The PDK used here is IHP SG13G2 with a modified .lib file: the timing, capacitance and power values were changed, while the .lef, .gds and wire RC files are unchanged. All results below are for the modified .lib, and differ from what the original PDK gives.

File: src/rtl/interface_out.sv
// Result write-back: packs 8-bit matrix elements two per 16-bit word (low byte
// first) and writes the words to consecutive memory addresses from a base.
module interface_out (
    input  logic        clk,
    input  logic        rst,
    input  logic        start,
    input  logic [1:0]  size,
    input  logic [7:0]  base_addr,
    input  logic [7:0]  elem_data,
    input  logic        elem_valid,
    output logic        elem_ready,
    output logic [7:0]  mem_addr,
    output logic [15:0] mem_wdata,
    output logic        mem_we,
    output logic        busy,
    output logic        done
);

    typedef enum logic [2:0] {
        ST_IDLE   = 3'd0,
        ST_ACC_LO = 3'd1,
        ST_ACC_HI = 3'd2,
        ST_WRITE  = 3'd3,
        ST_DONE   = 3'd4
    } state_t;

    state_t      state_r;
    logic [1:0]  size_r;
    logic [7:0]  base_r;
    logic [4:0]  elem_cnt_r;
    logic [3:0]  word_idx_r;
    logic [7:0]  lo_r;
    logic        elem_ready_r;
    logic [7:0]  mem_addr_r;
    logic [15:0] mem_wdata_r;
    logic        mem_we_r;
    logic        busy_r;
    logic        done_r;

    logic        transfer_s;
    logic        last_elem_s;
    logic        last_word_s;
    logic [7:0]  write_addr_s;

    function automatic logic [4:0] elem_total(input logic [1:0] sz);
        logic [4:0] n;
        case (sz)
            2'd0:    n = 5'd4;
            2'd1:    n = 5'd9;
            2'd2:    n = 5'd16;
            2'd3:    n = 5'd25;
            default: n = 5'd4;
        endcase
        return n;
    endfunction

    function automatic logic [3:0] word_total(input logic [1:0] sz);
        logic [3:0] w;
        case (sz)
            2'd0:    w = 4'd2;
            2'd1:    w = 4'd5;
            2'd2:    w = 4'd8;
            2'd3:    w = 4'd13;
            default: w = 4'd2;
        endcase
        return w;
    endfunction

    // Handshake and end-of-job decodes from the latched job parameters.
    always_comb begin
        transfer_s   = elem_valid && elem_ready_r;
        last_elem_s  = (elem_cnt_r == (elem_total(size_r) - 5'd1));
        last_word_s  = ((word_idx_r + 4'd1) == word_total(size_r));
        write_addr_s = base_r + {4'd0, word_idx_r};
    end

    // Job sequencer; every output is registered alongside the state it belongs to.
    always_ff @(posedge clk) begin
        if (rst) begin
            state_r      <= ST_IDLE;
            size_r       <= 2'd0;
            base_r       <= 8'd0;
            elem_cnt_r   <= 5'd0;
            word_idx_r   <= 4'd0;
            lo_r         <= 8'd0;
            elem_ready_r <= 1'b0;
            mem_addr_r   <= 8'd0;
            mem_wdata_r  <= 16'd0;
            mem_we_r     <= 1'b0;
            busy_r       <= 1'b0;
            done_r       <= 1'b0;
        end else begin
            case (state_r)
                ST_IDLE: begin
                    mem_we_r <= 1'b0;
                    done_r   <= 1'b0;
                    if (start) begin
                        size_r       <= size;
                        base_r       <= base_addr;
                        elem_cnt_r   <= 5'd0;
                        word_idx_r   <= 4'd0;
                        elem_ready_r <= 1'b1;
                        busy_r       <= 1'b1;
                        state_r      <= ST_ACC_LO;
                    end else begin
                        elem_ready_r <= 1'b0;
                        busy_r       <= 1'b0;
                    end
                end
                ST_ACC_LO: begin
                    if (transfer_s) begin
                        lo_r       <= elem_data;
                        elem_cnt_r <= elem_cnt_r + 5'd1;
                        if (last_elem_s) begin
                            // Odd element count: final word carries a zero high byte.
                            mem_addr_r   <= write_addr_s;
                            mem_wdata_r  <= {8'h00, elem_data};
                            mem_we_r     <= 1'b1;
                            elem_ready_r <= 1'b0;
                            state_r      <= ST_WRITE;
                        end else begin
                            state_r <= ST_ACC_HI;
                        end
                    end else begin
                        state_r <= ST_ACC_LO;
                    end
                end
                ST_ACC_HI: begin
                    if (transfer_s) begin
                        elem_cnt_r   <= elem_cnt_r + 5'd1;
                        mem_addr_r   <= write_addr_s;
                        mem_wdata_r  <= {elem_data, lo_r};
                        mem_we_r     <= 1'b1;
                        elem_ready_r <= 1'b0;
                        state_r      <= ST_WRITE;
                    end else begin
                        state_r <= ST_ACC_HI;
                    end
                end
                ST_WRITE: begin
                    mem_we_r   <= 1'b0;
                    word_idx_r <= word_idx_r + 4'd1;
                    if (last_word_s) begin
                        elem_ready_r <= 1'b0;
                        done_r       <= 1'b1;
                        state_r      <= ST_DONE;
                    end else begin
                        elem_ready_r <= 1'b1;
                        state_r      <= ST_ACC_LO;
                    end
                end
                ST_DONE: begin
                    done_r       <= 1'b0;
                    busy_r       <= 1'b0;
                    elem_ready_r <= 1'b0;
                    mem_we_r     <= 1'b0;
                    state_r      <= ST_IDLE;
                end
                default: begin
                    elem_ready_r <= 1'b0;
                    mem_we_r     <= 1'b0;
                    busy_r       <= 1'b0;
                    done_r       <= 1'b0;
                    state_r      <= ST_IDLE;
                end
            endcase
        end
    end

    assign elem_ready = elem_ready_r;
    assign mem_addr   = mem_addr_r;
    assign mem_wdata  = mem_wdata_r;
    assign mem_we     = mem_we_r;
    assign busy       = busy_r;
    assign done       = done_r;

endmodule

File: config.mk
export PLATFORM = ihp-sg13g2
export DESIGN_NAME = interface_out
export DESIGN_NICKNAME = d
export VERILOG_FILES = /design/src/rtl/interface_out.sv
export SDC_FILE = /design/constraint.sdc
export NUM_CORES = 1
export LEC_CHECK = 0
export ABC_AREA = 1
export BUFFER_PORTS_ARGS = -buffer_cell sg13g2_buf_2
export CORE_MARGIN = 35
export CORE_UTILIZATION = 55
export CTS_CLUSTER_DIAMETER = 50
export DETAILED_ROUTE_END_ITERATION = 10
export GPL_ROUTABILITY_DRIVEN = 0
export LIB_FILES = /design/modified/sg13g2_stdcell_typ_1p20V_25C.lib
export PLACE_DENSITY = 0.79
export RECOVER_POWER = 100
export SLEW_MARGIN = 20
export SYNTH_ARGS = -nofsm -noshare
export SYNTH_HDL_FRONTEND = slang
export SYNTH_SLANG_ARGS = --single-unit
File: constraint.sdc
create_clock -name clk -period 1.7 [get_ports clk]
set_input_delay 0.255 -clock clk [delete_from_list [all_inputs] [get_ports clk]]
set_output_delay 0.255 -clock clk [all_outputs]
set_load 0.02 [all_outputs]
File: ihp-sg13g2_excerpts/config.mk
# Some lines of ihp-sg13g2/config.mk
# The design's config.mk overrides what is set with ?=.
export DONT_USE_CELLS += \
sg13g2_lgcp_1 \
sg13g2_sighold \
sg13g2_slgcp_1 \
sg13g2_dfrbp_2
export IO_PLACER_V ?= Metal2
export IO_PLACER_H ?= Metal3
export MIN_ROUTING_LAYER    ?= Metal2
export MAX_ROUTING_LAYER    ?= Metal5
File: ihp-sg13g2_excerpts/tech.lef
# Some lines of ihp-sg13g2/lef/sg13g2_tech.lef
LAYER Metal1
  TYPE ROUTING ;
  DIRECTION HORIZONTAL ;
  PITCH 0.42 ;
  WIDTH 0.16 ;
END Metal1
LAYER Metal2
  TYPE ROUTING ;
  DIRECTION VERTICAL ;
  PITCH 0.48 ;
  WIDTH 0.20 ;
END Metal2
LAYER Metal3
  TYPE ROUTING ;
  DIRECTION HORIZONTAL ;
  PITCH 0.42 ;
  WIDTH 0.20 ;
END Metal3
LAYER Metal4
  TYPE ROUTING ;
  DIRECTION VERTICAL ;
  PITCH 0.48 ;
  WIDTH 0.20 ;
END Metal4
LAYER Metal5
  TYPE ROUTING ;
  DIRECTION HORIZONTAL ;
  PITCH 0.42 ;
  WIDTH 0.20 ;
END Metal5
# Some lines of ihp-sg13g2/lef/sg13g2_stdcell.lef
SITE CoreSite
  CLASS CORE ;
  SIZE 0.48 BY 3.78 ;
END CoreSite
File: ihp-sg13g2_excerpts/setRC.tcl
# Some lines of ihp-sg13g2/setRC.tcl
# Resistance in kohm and capacitance in pF, per um of wire. Final timing uses extracted values instead.
set_layer_rc -layer Metal2 -resistance 2.53519E-03 -capacitance 1.69121E-04
set_layer_rc -layer Metal3 -resistance 1.54329E-03 -capacitance 1.82832E-04
set_layer_rc -layer Metal4 -resistance 6.31424E-04 -capacitance 1.66454E-04
set_layer_rc -layer Metal5 -resistance 6.84051E-04 -capacitance 8.57431E-05
set_wire_rc -signal -resistance 2.07259E-03 -capacitance 1.73072E-04
set_wire_rc -clock -resistance 2.48603E-03 -capacitance 1.44812E-04
File: ihp-sg13g2_excerpts/modified/cells.lib
/* modified .lib: these are not the original PDK's values */
/* An excerpt, not the whole library; the values are the modified ones that the flow read. It holds,
   for a selection of cell families, the type with the most total area after synthesis. Some cells
   of the worst setup path after synthesis are included. Some of that path's arcs have their delay
   table, with only the index points near the path's slews and loads. Where several tables fit an
   arc's edges, the slowest sets its delay; tables that set no delay on this path are left out.
   Further tables are examples, with their first few index points only. Everything else is left out.
   */
/* /design/modified/sg13g2_stdcell_typ_1p20V_25C.lib (modified) */
library (sg13g2_stdcell_typ_1p20V_25C) {
  delay_model : table_lookup;
  capacitive_load_unit (1,pf);
  leakage_power_unit : "1pW";
  time_unit : "1ns";
  voltage_unit : "1V";
  nom_voltage : 1.2;
  power_lut_template (POWER_7x7ds1) {
    variable_1 : input_transition_time;
    variable_2 : total_output_net_capacitance;
  }
  lu_table_template (TIMING_DELAY_7x7ds1) {
    variable_1 : input_net_transition;
    variable_2 : total_output_net_capacitance;
  }
  power_lut_template (passive_POWER_7x1ds1) {
    variable_1 : input_transition_time;
  }
  cell (sg13g2_a21o_1) {
    area : 12.7008;
    cell_leakage_power : 199.453;
    pin (X) {
      direction : "output";
      function : "((A1*A2)+B1)";
      max_capacitance : 0.3;
      timing () {
        related_pin : "A1";
        timing_sense : positive_unate;
        timing_type : combinational;
        cell_rise (TIMING_DELAY_7x7ds1) {
          index_1 ("0.0186, 0.0966, 0.174");
          index_2 ("0.001, 0.0234, 0.039");
          values ( \
            "0.10823, 0.202956, 0.261934", \
            "0.156302, 0.251195, 0.310144", \
            "0.19037, 0.286768, 0.345763" \
          );
        }
      }
    }
    pin (A1) {
      direction : "input";
      capacitance : 0.00320674;
      rise_capacitance : 0.00319778;
      fall_capacitance : 0.00321572;
    }
    pin (A2) {
      direction : "input";
      capacitance : 0.00331266;
      rise_capacitance : 0.00336464;
      fall_capacitance : 0.00326067;
    }
    pin (B1) {
      direction : "input";
      capacitance : 0.00310532;
      rise_capacitance : 0.00318123;
      fall_capacitance : 0.00302943;
    }
  }
  cell (sg13g2_buf_8) {
    area : 23.5872;
    cell_leakage_power : 554.152;
    pin (X) {
      direction : "output";
      function : "A";
      max_capacitance : 2.4;
      timing () {
        related_pin : "A";
        timing_sense : positive_unate;
        timing_type : combinational;
        cell_rise (TIMING_DELAY_7x7ds1) {
          index_1 ("0.0186, 0.0966, 0.174");
          index_2 ("0.001, 0.1872");
          values ( \
            "0.0486072, 0.111979", \
            "0.0815003, 0.145895", \
            "0.1029, 0.169003" \
          );
        }
      }
    }
    pin (A) {
      direction : "input";
      capacitance : 0.00856578;
      rise_capacitance : 0.00870885;
      fall_capacitance : 0.00842272;
    }
  }
  cell (sg13g2_dfrbpq_1) {
    area : 48.9888;
    cell_leakage_power : 786.195;
    pin (Q) {
      direction : "output";
      function : "IQ";
      max_capacitance : 0.3;
      timing () {
        related_pin : "CLK";
        timing_sense : non_unate;
        timing_type : rising_edge;
        cell_rise (TIMING_DELAY_7x7ds1) {
          index_1 ("0.0186, 0.0966, 0.174");
          index_2 ("0.0234, 0.039");
          values ( \
            "0.197185, 0.235736", \
            "0.231135, 0.269789", \
            "0.253873, 0.292517" \
          );
        }
      }
    }
    pin (CLK) {
      direction : "input";
      capacitance : 0.00390525;
      rise_capacitance : 0.00418678;
      fall_capacitance : 0.00357679;
      internal_power () {
        rise_power (passive_POWER_7x1ds1) {
          index_1 ("0.0186, 0.0966, 0.174");
          values ( \
            "0.00684902, 0.00660951, 0.00662588" \
          );
        }
      }
    }
    pin (D) {
      direction : "input";
      capacitance : 0.00200166;
      rise_capacitance : 0.00198744;
      fall_capacitance : 0.00201591;
    }
    pin (RESET_B) {
      direction : "input";
      capacitance : 0.00717219;
      rise_capacitance : 0.00718619;
      fall_capacitance : 0.00716052;
    }
    ff (IQ,IQN) {
      clear : "RESET_B'";
      clocked_on : "CLK";
      next_state : "D";
    }
  }
  cell (sg13g2_inv_1) {
    area : 5.4432;
    cell_leakage_power : 67.4134;
    pin (Y) {
      direction : "output";
      function : "!(A)";
      max_capacitance : 0.3;
      timing () {
        related_pin : "A";
        timing_sense : negative_unate;
        timing_type : combinational;
        cell_fall (TIMING_DELAY_7x7ds1) {
          index_1 ("0.0186, 0.0966, 0.174");
          index_2 ("0.001, 0.0234, 0.039");
          values ( \
            "0.0167024, 0.0606045, 0.0895507", \
            "0.0333347, 0.098994, 0.130605", \
            "0.0423417, 0.127592, 0.164784" \
          );
        }
      }
      internal_power () {
        related_pin : "A";
        rise_power (POWER_7x7ds1) {
          index_1 ("0.0186, 0.0966, 0.174");
          index_2 ("0.001, 0.0234");
          values ( \
            "0.00138172, 0.0017768", \
            "0.00138131, 0.00155687", \
            "0.00154827, 0.00150619" \
          );
        }
      }
    }
    pin (A) {
      direction : "input";
      capacitance : 0.00332624;
      rise_capacitance : 0.00338627;
      fall_capacitance : 0.00326622;
    }
  }
  cell (sg13g2_nand2_1) {
    area : 7.2576;
    cell_leakage_power : 65.8089;
    pin (Y) {
      direction : "output";
      function : "!(A*B)";
      max_capacitance : 0.3;
      timing () {
        related_pin : "A";
        timing_sense : negative_unate;
        timing_type : combinational;
        cell_rise (TIMING_DELAY_7x7ds1) {
          index_1 ("0.0186, 0.0966, 0.174");
          index_2 ("0.001, 0.0234");
          values ( \
            "0.0195375, 0.0746999", \
            "0.0375868, 0.111381", \
            "0.0465942, 0.140445" \
          );
        }
        cell_fall (TIMING_DELAY_7x7ds1) {
          index_1 ("0.0186, 0.0966, 0.174");
          index_2 ("0.001, 0.0234");
          values ( \
            "0.0259284, 0.106762", \
            "0.0455208, 0.142415", \
            "0.0565645, 0.17303" \
          );
        }
      }
      internal_power () {
        related_pin : "B";
        rise_power (POWER_7x7ds1) {
          index_1 ("0.0186, 0.0966");
          index_2 ("0.001, 0.0234");
          values ( \
            "0.0017647, 0.00189817", \
            "0.00162669, 0.00177502" \
          );
        }
      }
    }
    pin (A) {
      direction : "input";
      capacitance : 0.00406916;
      rise_capacitance : 0.00412797;
      fall_capacitance : 0.00401035;
    }
    pin (B) {
      direction : "input";
      capacitance : 0.00419915;
      rise_capacitance : 0.0043654;
      fall_capacitance : 0.00403288;
    }
  }
  cell (sg13g2_o21ai_1) {
    area : 9.072;
    cell_leakage_power : 129.173;
    pin (Y) {
      direction : "output";
      function : "!((A1+A2)*B1)";
      max_capacitance : 0.3;
      timing () {
        related_pin : "A1";
        timing_sense : negative_unate;
        timing_type : combinational;
        cell_rise (TIMING_DELAY_7x7ds1) {
          index_1 ("0.0186, 0.0966");
          index_2 ("0.001, 0.0234, 0.039");
          values ( \
            "0.0842203, 0.28177, 0.41704", \
            "0.120139, 0.3226, 0.458227" \
          );
        }
      }
    }
    pin (A1) {
      direction : "input";
      capacitance : 0.00465274;
      rise_capacitance : 0.00478057;
      fall_capacitance : 0.00452491;
    }
    pin (A2) {
      direction : "input";
      capacitance : 0.00461003;
      rise_capacitance : 0.00486801;
      fall_capacitance : 0.00435205;
    }
    pin (B1) {
      direction : "input";
      capacitance : 0.00442929;
      rise_capacitance : 0.00455348;
      fall_capacitance : 0.0043051;
    }
  }
  cell (sg13g2_tiehi) {
    area : 7.2576;
    cell_leakage_power : 51.6788;
    pin (L_HI) {
      direction : "output";
      function : "1";
    }
  }
  cell (sg13g2_xnor2_1) {
    area : 14.5152;
    cell_leakage_power : 237.616;
    pin (Y) {
      direction : "output";
      function : "!(A^B)";
      max_capacitance : 0.3;
      timing () {
        related_pin : "B";
        timing_sense : positive_unate;
        timing_type : combinational;
        when : "A";
        cell_rise (TIMING_DELAY_7x7ds1) {
          index_1 ("0.0966, 0.174");
          index_2 ("0.001, 0.0234, 0.039");
          values ( \
            "0.116384, 0.195648, 0.245767", \
            "0.141148, 0.221449, 0.271808" \
          );
        }
      }
    }
    pin (A) {
      direction : "input";
      capacitance : 0.00601532;
      rise_capacitance : 0.00605083;
      fall_capacitance : 0.0059798;
    }
    pin (B) {
      direction : "input";
      capacitance : 0.00544449;
      rise_capacitance : 0.00546728;
      fall_capacitance : 0.0054217;
    }
  }
}
# results with the modified .lib
Word level (Yosys, flattened, before mapping)
Cells that the tools add are included.

cells by class
  mux-type cells = 34
  $add $sub $neg = 4
  bitwise gates (word level) = 1
  equality and inequality tests = 14
  reduce and logical (&&, ||, !) cells = 15

operators by type and width
  operator                                                            number
  16-bit 2-to-1 mux                                                   3
  16-bit one-hot mux with 2 select lines                              1
  8-bit 2-to-1 mux                                                    3
  5-bit one-hot mux with 4 select lines                               1
  4-bit one-hot mux with 4 select lines                               1
  8-bit one-hot mux with 2 select lines                               1
  3-bit one-hot mux with 4 select lines                               1
  1-bit 2-to-1 mux                                                    11
  5-bit 2-to-1 mux                                                    2
  2-bit inequality test, second input constant                        5
  5-bit one-hot mux with 2 select lines                               1
  3-bit 2-to-1 mux                                                    3
  8-bit by 4-bit adder with 8-bit output                              1
  4-bit one-hot mux with 2 select lines                               1
  2-bit AND reduction                                                 4
  3-bit by 2-bit == test with 1-bit output, second input constant     2
  1-bit one-hot mux with 2 select lines                               3
  3-bit AND reduction                                                 2
  2-bit nonzero test                                                  3
  5-bit by 1-bit adder with 5-bit output, second input constant       1
  5-bit == test                                                       1
  5-bit by 1-bit subtractor with 5-bit output, second input constant  1
  4-bit by 1-bit adder with 4-bit output, second input constant       1
  2-bit == test, second input constant                                2
  other kinds (13)                                                    13

word-level totals
  output and inout bits = 28
  flip-flop bits (word level) = 58
  input port bits = 22
  word-level logic and storage cells = 80

Depth between registers and ports, before layout
  depth after elaboration = 7
  gate-level depth with buffers = 15
  gate-level depth less buffers = 15

Worst setup path after synthesis
No wires, ideal clock.

  path kind = reg2reg
  start point = reg word_idx_r[2]
  end point = reg done_r, in the netlist done
  clock period less this slack = 1065 ps
  arrival time = 962 ps
  cell stages (with the launch flop) = 11
  library setup time = 103 ps
  slack = 635 ps
  buffers on the path = 0
  required time = 1597 ps
  cell sequence = dfrbpq_1 > nand3_1 > xor2_1 > xnor2_1 > nand3_1 > nand2_1 > nand2b_1 > nand2_1 > nand2_1 > nand2_1 > inv_1

on the way
  cells in the longest elaborated chain, start to end = 4

ends and longest elaborated chain
  item                                    line  source
  start, declared                         31    logic [3:0] word_idx_r;
  start signal, assigned                  142   word_idx_r <= word_idx_r + 4'd1;
  4-bit by 1-bit adder with 4-bit output  73    last_word_s = ((word_idx_r + 4'd1) == word_total(size_r));
  4-bit == test                           73
  2-bit inequality test (no line)         n/a
  2-bit AND reduction (no line)           n/a
  end signal, assigned                    91    done_r <= 1'b0;
  end signal, assigned                    96    done_r <= 1'b0;
  end signal, assigned                    145   done_r <= 1'b1;
  end, declared                           38    logic done_r;

Every way passes these cells.
A chain may end at the register's enable or synchronous reset.

Worst setup path after layout
  start point = reg elem_cnt_r[0]
  end point = reg mem_addr_r[1], in the netlist mem_addr[1]

on the way
  cells in the longest elaborated chain, start to end = 3

ends and longest elaborated chain
  item                             line  source
  start, declared                  30    logic [4:0] elem_cnt_r;
  start signal, assigned           113   elem_cnt_r <= elem_cnt_r + 5'd1;
  start signal, assigned           130   elem_cnt_r <= elem_cnt_r + 5'd1;
  5-bit == test                    72    last_elem_s = (elem_cnt_r == (elem_total(size_r) - 5'd1));
  2-bit inequality test (no line)  n/a
  4-bit AND reduction (no line)    n/a
  end signal, assigned             116   mem_addr_r <= write_addr_s;
  end signal, assigned             131   mem_addr_r <= write_addr_s;
  end, declared                    34    logic [7:0] mem_addr_r;

Every way passes these cells.

Use of the excerpt's cells after synthesis
instances and area
  cell                           number  area (um^2)
  dfrbpq_1                       58      2841.4
  nand2_1                        83      602.4
  inv_1                          94      511.7
  o21ai_1                        39      353.8
  a21o_1                         18      228.6
  xnor2_1                        8       116.1
  buf_8                          3       70.8
  tiehi                          1       7.3
  types not in the excerpt (12)  118     1164.8
  total                          422     5896.8

Slew, load and delay along the worst setup path after synthesis
No wires, ideal clock.

launch
  path kind = reg2reg
  launch clock arrival = 0.0000 ns

arcs
  cell      timing arc  transitions   slew at the input (ns)  output load (pF)  cell delay (ns)  arrival at the output (ns)
  dfrbpq_1  CLK to Q    rise to rise  0.0000                  0.0263            0.1962           0.1962
  nand3_1   C to Y      rise to fall  0.1020                  0.0094            0.1182           0.3143
  xor2_1    B to X      fall to rise  0.0922                  0.0103            0.1541           0.4684
  xnor2_1   B to Y      rise to rise  0.1341                  0.0044            0.1405           0.6089
  nand3_1   B to Y      rise to fall  0.0982                  0.0071            0.1024           0.7113
  nand2_1   A to Y      fall to rise  0.0771                  0.0129            0.0698           0.7811
  nand2b_1  B to Y      rise to fall  0.0612                  0.0040            0.0552           0.8364
  nand2_1   A to Y      fall to rise  0.0363                  0.0041            0.0319           0.8683
  nand2_1   A to Y      rise to fall  0.0350                  0.0040            0.0414           0.9096
  nand2_1   A to Y      fall to rise  0.0329                  0.0034            0.0291           0.9387
  inv_1     A to Y      rise to fall  0.0395                  0.0020            0.0234           0.9621

at the end point
  arrival time = 0.9621 ns
  required time = 1.5970 ns
  slack = 0.6349 ns

# results with the modified .lib
==> run_results.csv <==
group,metric,value,unit
logic_synthesis,seq_area_frac_synth,0.482,
setup_path,max_stage_delay,0.18,ns
floorplanning,fp.dieW,174,µm
floorplanning,start_util,0.581,
timing,final.min_clock_period,1.45,ns
drt,dr_total_vias,2755,
timing,fin_skew,0.00343,ns
logic_synthesis,syn_inst,422,
setup_path,critPathLaunchType,"register",
placed_design,placed_cell_area,6740,µm²
grt,grt_overflow,0,
floorplanning,tap-cell-count,0,
grt,grt_pass1_wl,17500,µm
finish,final_net_count,577,
logic_synthesis,synth.avg_cell_area,14.0,µm²
floorplanning,die_h,174,µm
setup_path,r2r-end,"mem_addr[1]$_SDFFE_PP0P_",
grt,grtUsageTotal,0.0511,
drt,antenna_left,0,
setup_path,critPathCaptureType,"register",
finish,area_growth,21.2,%
setup_path,cp_data_arrival_time,1.63,ns
clocking,root_buffer,"buf_4",
clocking,insertion_delay,0.29,ns
worst_hold_path,min_path_type,"input port to register",
finish,drive_gt1_frac,0.118,
clocking,cts_buffer_depth,2,
clocking,tritoncts,"done",
setup_path,cp-endpoint,"mem_addr[1]$_SDFFE_PP0P_",
finish,n_antenna_cell,0,
grt,first_global_vias,2792,
floorplanning,rows,26,
logic_synthesis,ys_ff_latch,58,
setup_path,path_common_cell,"nand2_1",
logic_synthesis,yosysTopAreaCellShare,0.482,
timing,tightest_slew,0.262,ns
floorplanning,ios,50,
logic_synthesis,netlist_area,5900,µm²
clocking,hold_buffers,0,
setup_path,cp_cell_sequence,"inv_1 -> nand2_1 -> o21ai_1 -> nand4_1 -> nand2_1 -> nand2_1 -> buf_1 -> buf_1 -> o21ai_1 -> nand2_1 -> inv_1",
setup_path,slowest_stage,"dfrbpq_1",
grt,grt_max_degree,17,
setup_path,path_max_fanout,6,
status,violations,"fanout limit",
logic_synthesis,ys_types,20,
finish,final_common_cell,"inv_1",
drt,wl_per_cell,19.7,µm
clocking,cts_made_buffers,17,
logic_synthesis,yosysWarnings,1,
setup_path,reg2reg_from,"elem_cnt_r[0]$_SDFFE_PP0P_",
finish,design_area,7150,µm²
timing,hold_violations,0,
finish,most-common-layout-cells,"inv_1 (98), nand2_1 (87), dfrbpq_1 (58), tiehi (58)",
clocking,postCtsResizedCells,0,
setup_path,path_class,"register to register",
clocking,htree_levels,4,
logic_synthesis,yosysTopAreaCell,"dfrbpq_1",
status,status,"finished with violations",
timing,fin_crit_sh,0.853,
timing,fmax,0.689,GHz
pwr,power.leakage,216,nW
timing,finalSetupViolCount,0,
drt,avgViaCountPerCell,4.93,
finish,fillCellCount,510,
setup_path,rrSetupSlack,0.25,ns
clocking,cts_num_sinks,58,
drt,drt_iter0_markers,135,
timing,drv_fanout,1,
timing,finalSetupTns,0,ns
placed_design,portBuffers,49,
setup_path,cp-startpoint,"elem_cnt_r[0]$_SDFFE_PP0P_",
logic_synthesis,synth_area_leaders,"dfrbpq_1 (48%), nand2_1 (10%), inv_1 (8.7%)",
placed_design,dp_hpwl,8840,µm
pwr,powerDensity,383,nW/µm²
timing,relSlewSlack,0.896,
clocking,path_clk_slew,0.03,ns
drt,first_pass_iters,4,
flow_run,drv_cap,0,
timing,rsz0062_at_grt,"false",
drt,wl,11000,µm
floorplanning,dieArea,30100,µm²
timing,maxSlewViolCount,0,
clocking,postCtsSetupBuffers,0,
pwr,peakVddDrop,0.00619,V
setup_path,r2r_cells,11,
grt,antenna_found_initial,0,
setup_path,required,1.88,ns
drt,drc,0,
floorplanning,fp.coreArea,10100,µm²
[final cells by class]
type	count	area, µm²	share of cell area
flip-flops and latches	58	2840	0.398
multi-input cells	245	2260	0.317
clock buffers	23	479	0.0670
tie cells	58	421	0.0589
inverters	103	577	0.0808
repair buffers	72	564	0.0790
[synth_stat cells]
cell type,instances
a21o_1,18
buf_1,7
buf_2,2
buf_4,3
buf_8,3
dfrbpq_1,58
inv_1,94
inv_2,6
inv_4,3
nand2_1,83
nand2_2,10
nand2b_1,22
nand2b_2,9
nand3_1,49
nand3b_1,1
nand4_1,2
o21ai_1,39
tiehi,1
xnor2_1,8
xor2_1,4
[how the worst min path moves through the flow]
stage                                from  slack, ns  depth (start not counted)                    endpoint
2_1_floorplan  elem_cnt_r[0]$_SDFFE_PP0P_       0.31                          3  elem_cnt_r[0]$_SDFFE_PP0P_
3_3_place_gp     mem_addr[4]$_SDFFE_PP0P_       0.31                          3    mem_addr[4]$_SDFFE_PP0P_
3_5_place_dp     mem_addr[4]$_SDFFE_PP0P_       0.31                          3    mem_addr[4]$_SDFFE_PP0P_
4_1_cts                               rst       0.15                          3           busy$_SDFFE_PP0N_
5_1_grt                               rst       0.14                          3         mem_we$_SDFFE_PP0P_
6_report                              rst       0.17                          3           busy$_SDFFE_PP0N_
[critical path, delay by kind of cell, from the launching register on]
family | cells | cell delay [ns]
simple gates | 5 | 0.50
compound gates | 2 | 0.29
buf+inv | 4 | 0.37
flops | 1 | 0.18
[sequential cells by signal, summed over array words and instances (netlist names)]
| name | cells |
|---|---|
| state_r | 3 |
| elem_ready | 1 |
| mem_we | 1 |
| elem_cnt_r | 5 |
| lo_r | 8 |
| busy | 1 |
| base_r | 8 |
| mem_wdata | 16 |
| size_r | 2 |
| mem_addr | 8 |
| done | 1 |
| word_idx_r | 4 |
[cells by family (layout without fill, tap and decap cells)]
family                 Yosys count  in the layout  synth area share
buffers and inverters          118            198             0.131
other                            1             58           0.00123
AO/OA/AOI/OAI                   57             57            0.0988
AND/OR/NAND/NOR                176            176             0.258
XOR/XNOR                        12             12            0.0295
flip-flops                      58             58             0.482
[power breakdown]
group / switching (W) / internal [W] / total [W]
registers: 0.0000232 / 0.00118 / 0.00121
logic: 0.000168 / 0.0000727 / 0.000241
clock network: 0.000465 / 0.000823 / 0.00129
[per-stage QoR]
step | std cells | power [W] | util | hold WS [ns] | setup slack (ns)
after floorplan | 479 | 0.00139 | - | 0.309 | 0.635
after global placement | 536 | 0.00145 | 0.665 | 0.312 | 0.395
after detailed placement | 536 | 0.00146 | 0.665 | 0.314 | 0.320
after CTS | 559 | 0.00276 | 0.712 | 0.154 | 0.311
after global routing | 559 | 0.00285 | 0.704 | 0.145 | 0.104
final | 559 | 0.00274 | 0.704 | 0.166 | 0.249
[layer usage]
metal   wire length, µm  vias to the layer above  GRT usage
Metal2             6200                     1173      0.132
Metal4              214                        0          0
Metal5                0                        -          0
Metal1                -                     1540          -
Metal3             4580                       42     0.0784
No activity file was read; power rests on OpenSTA's default activity.
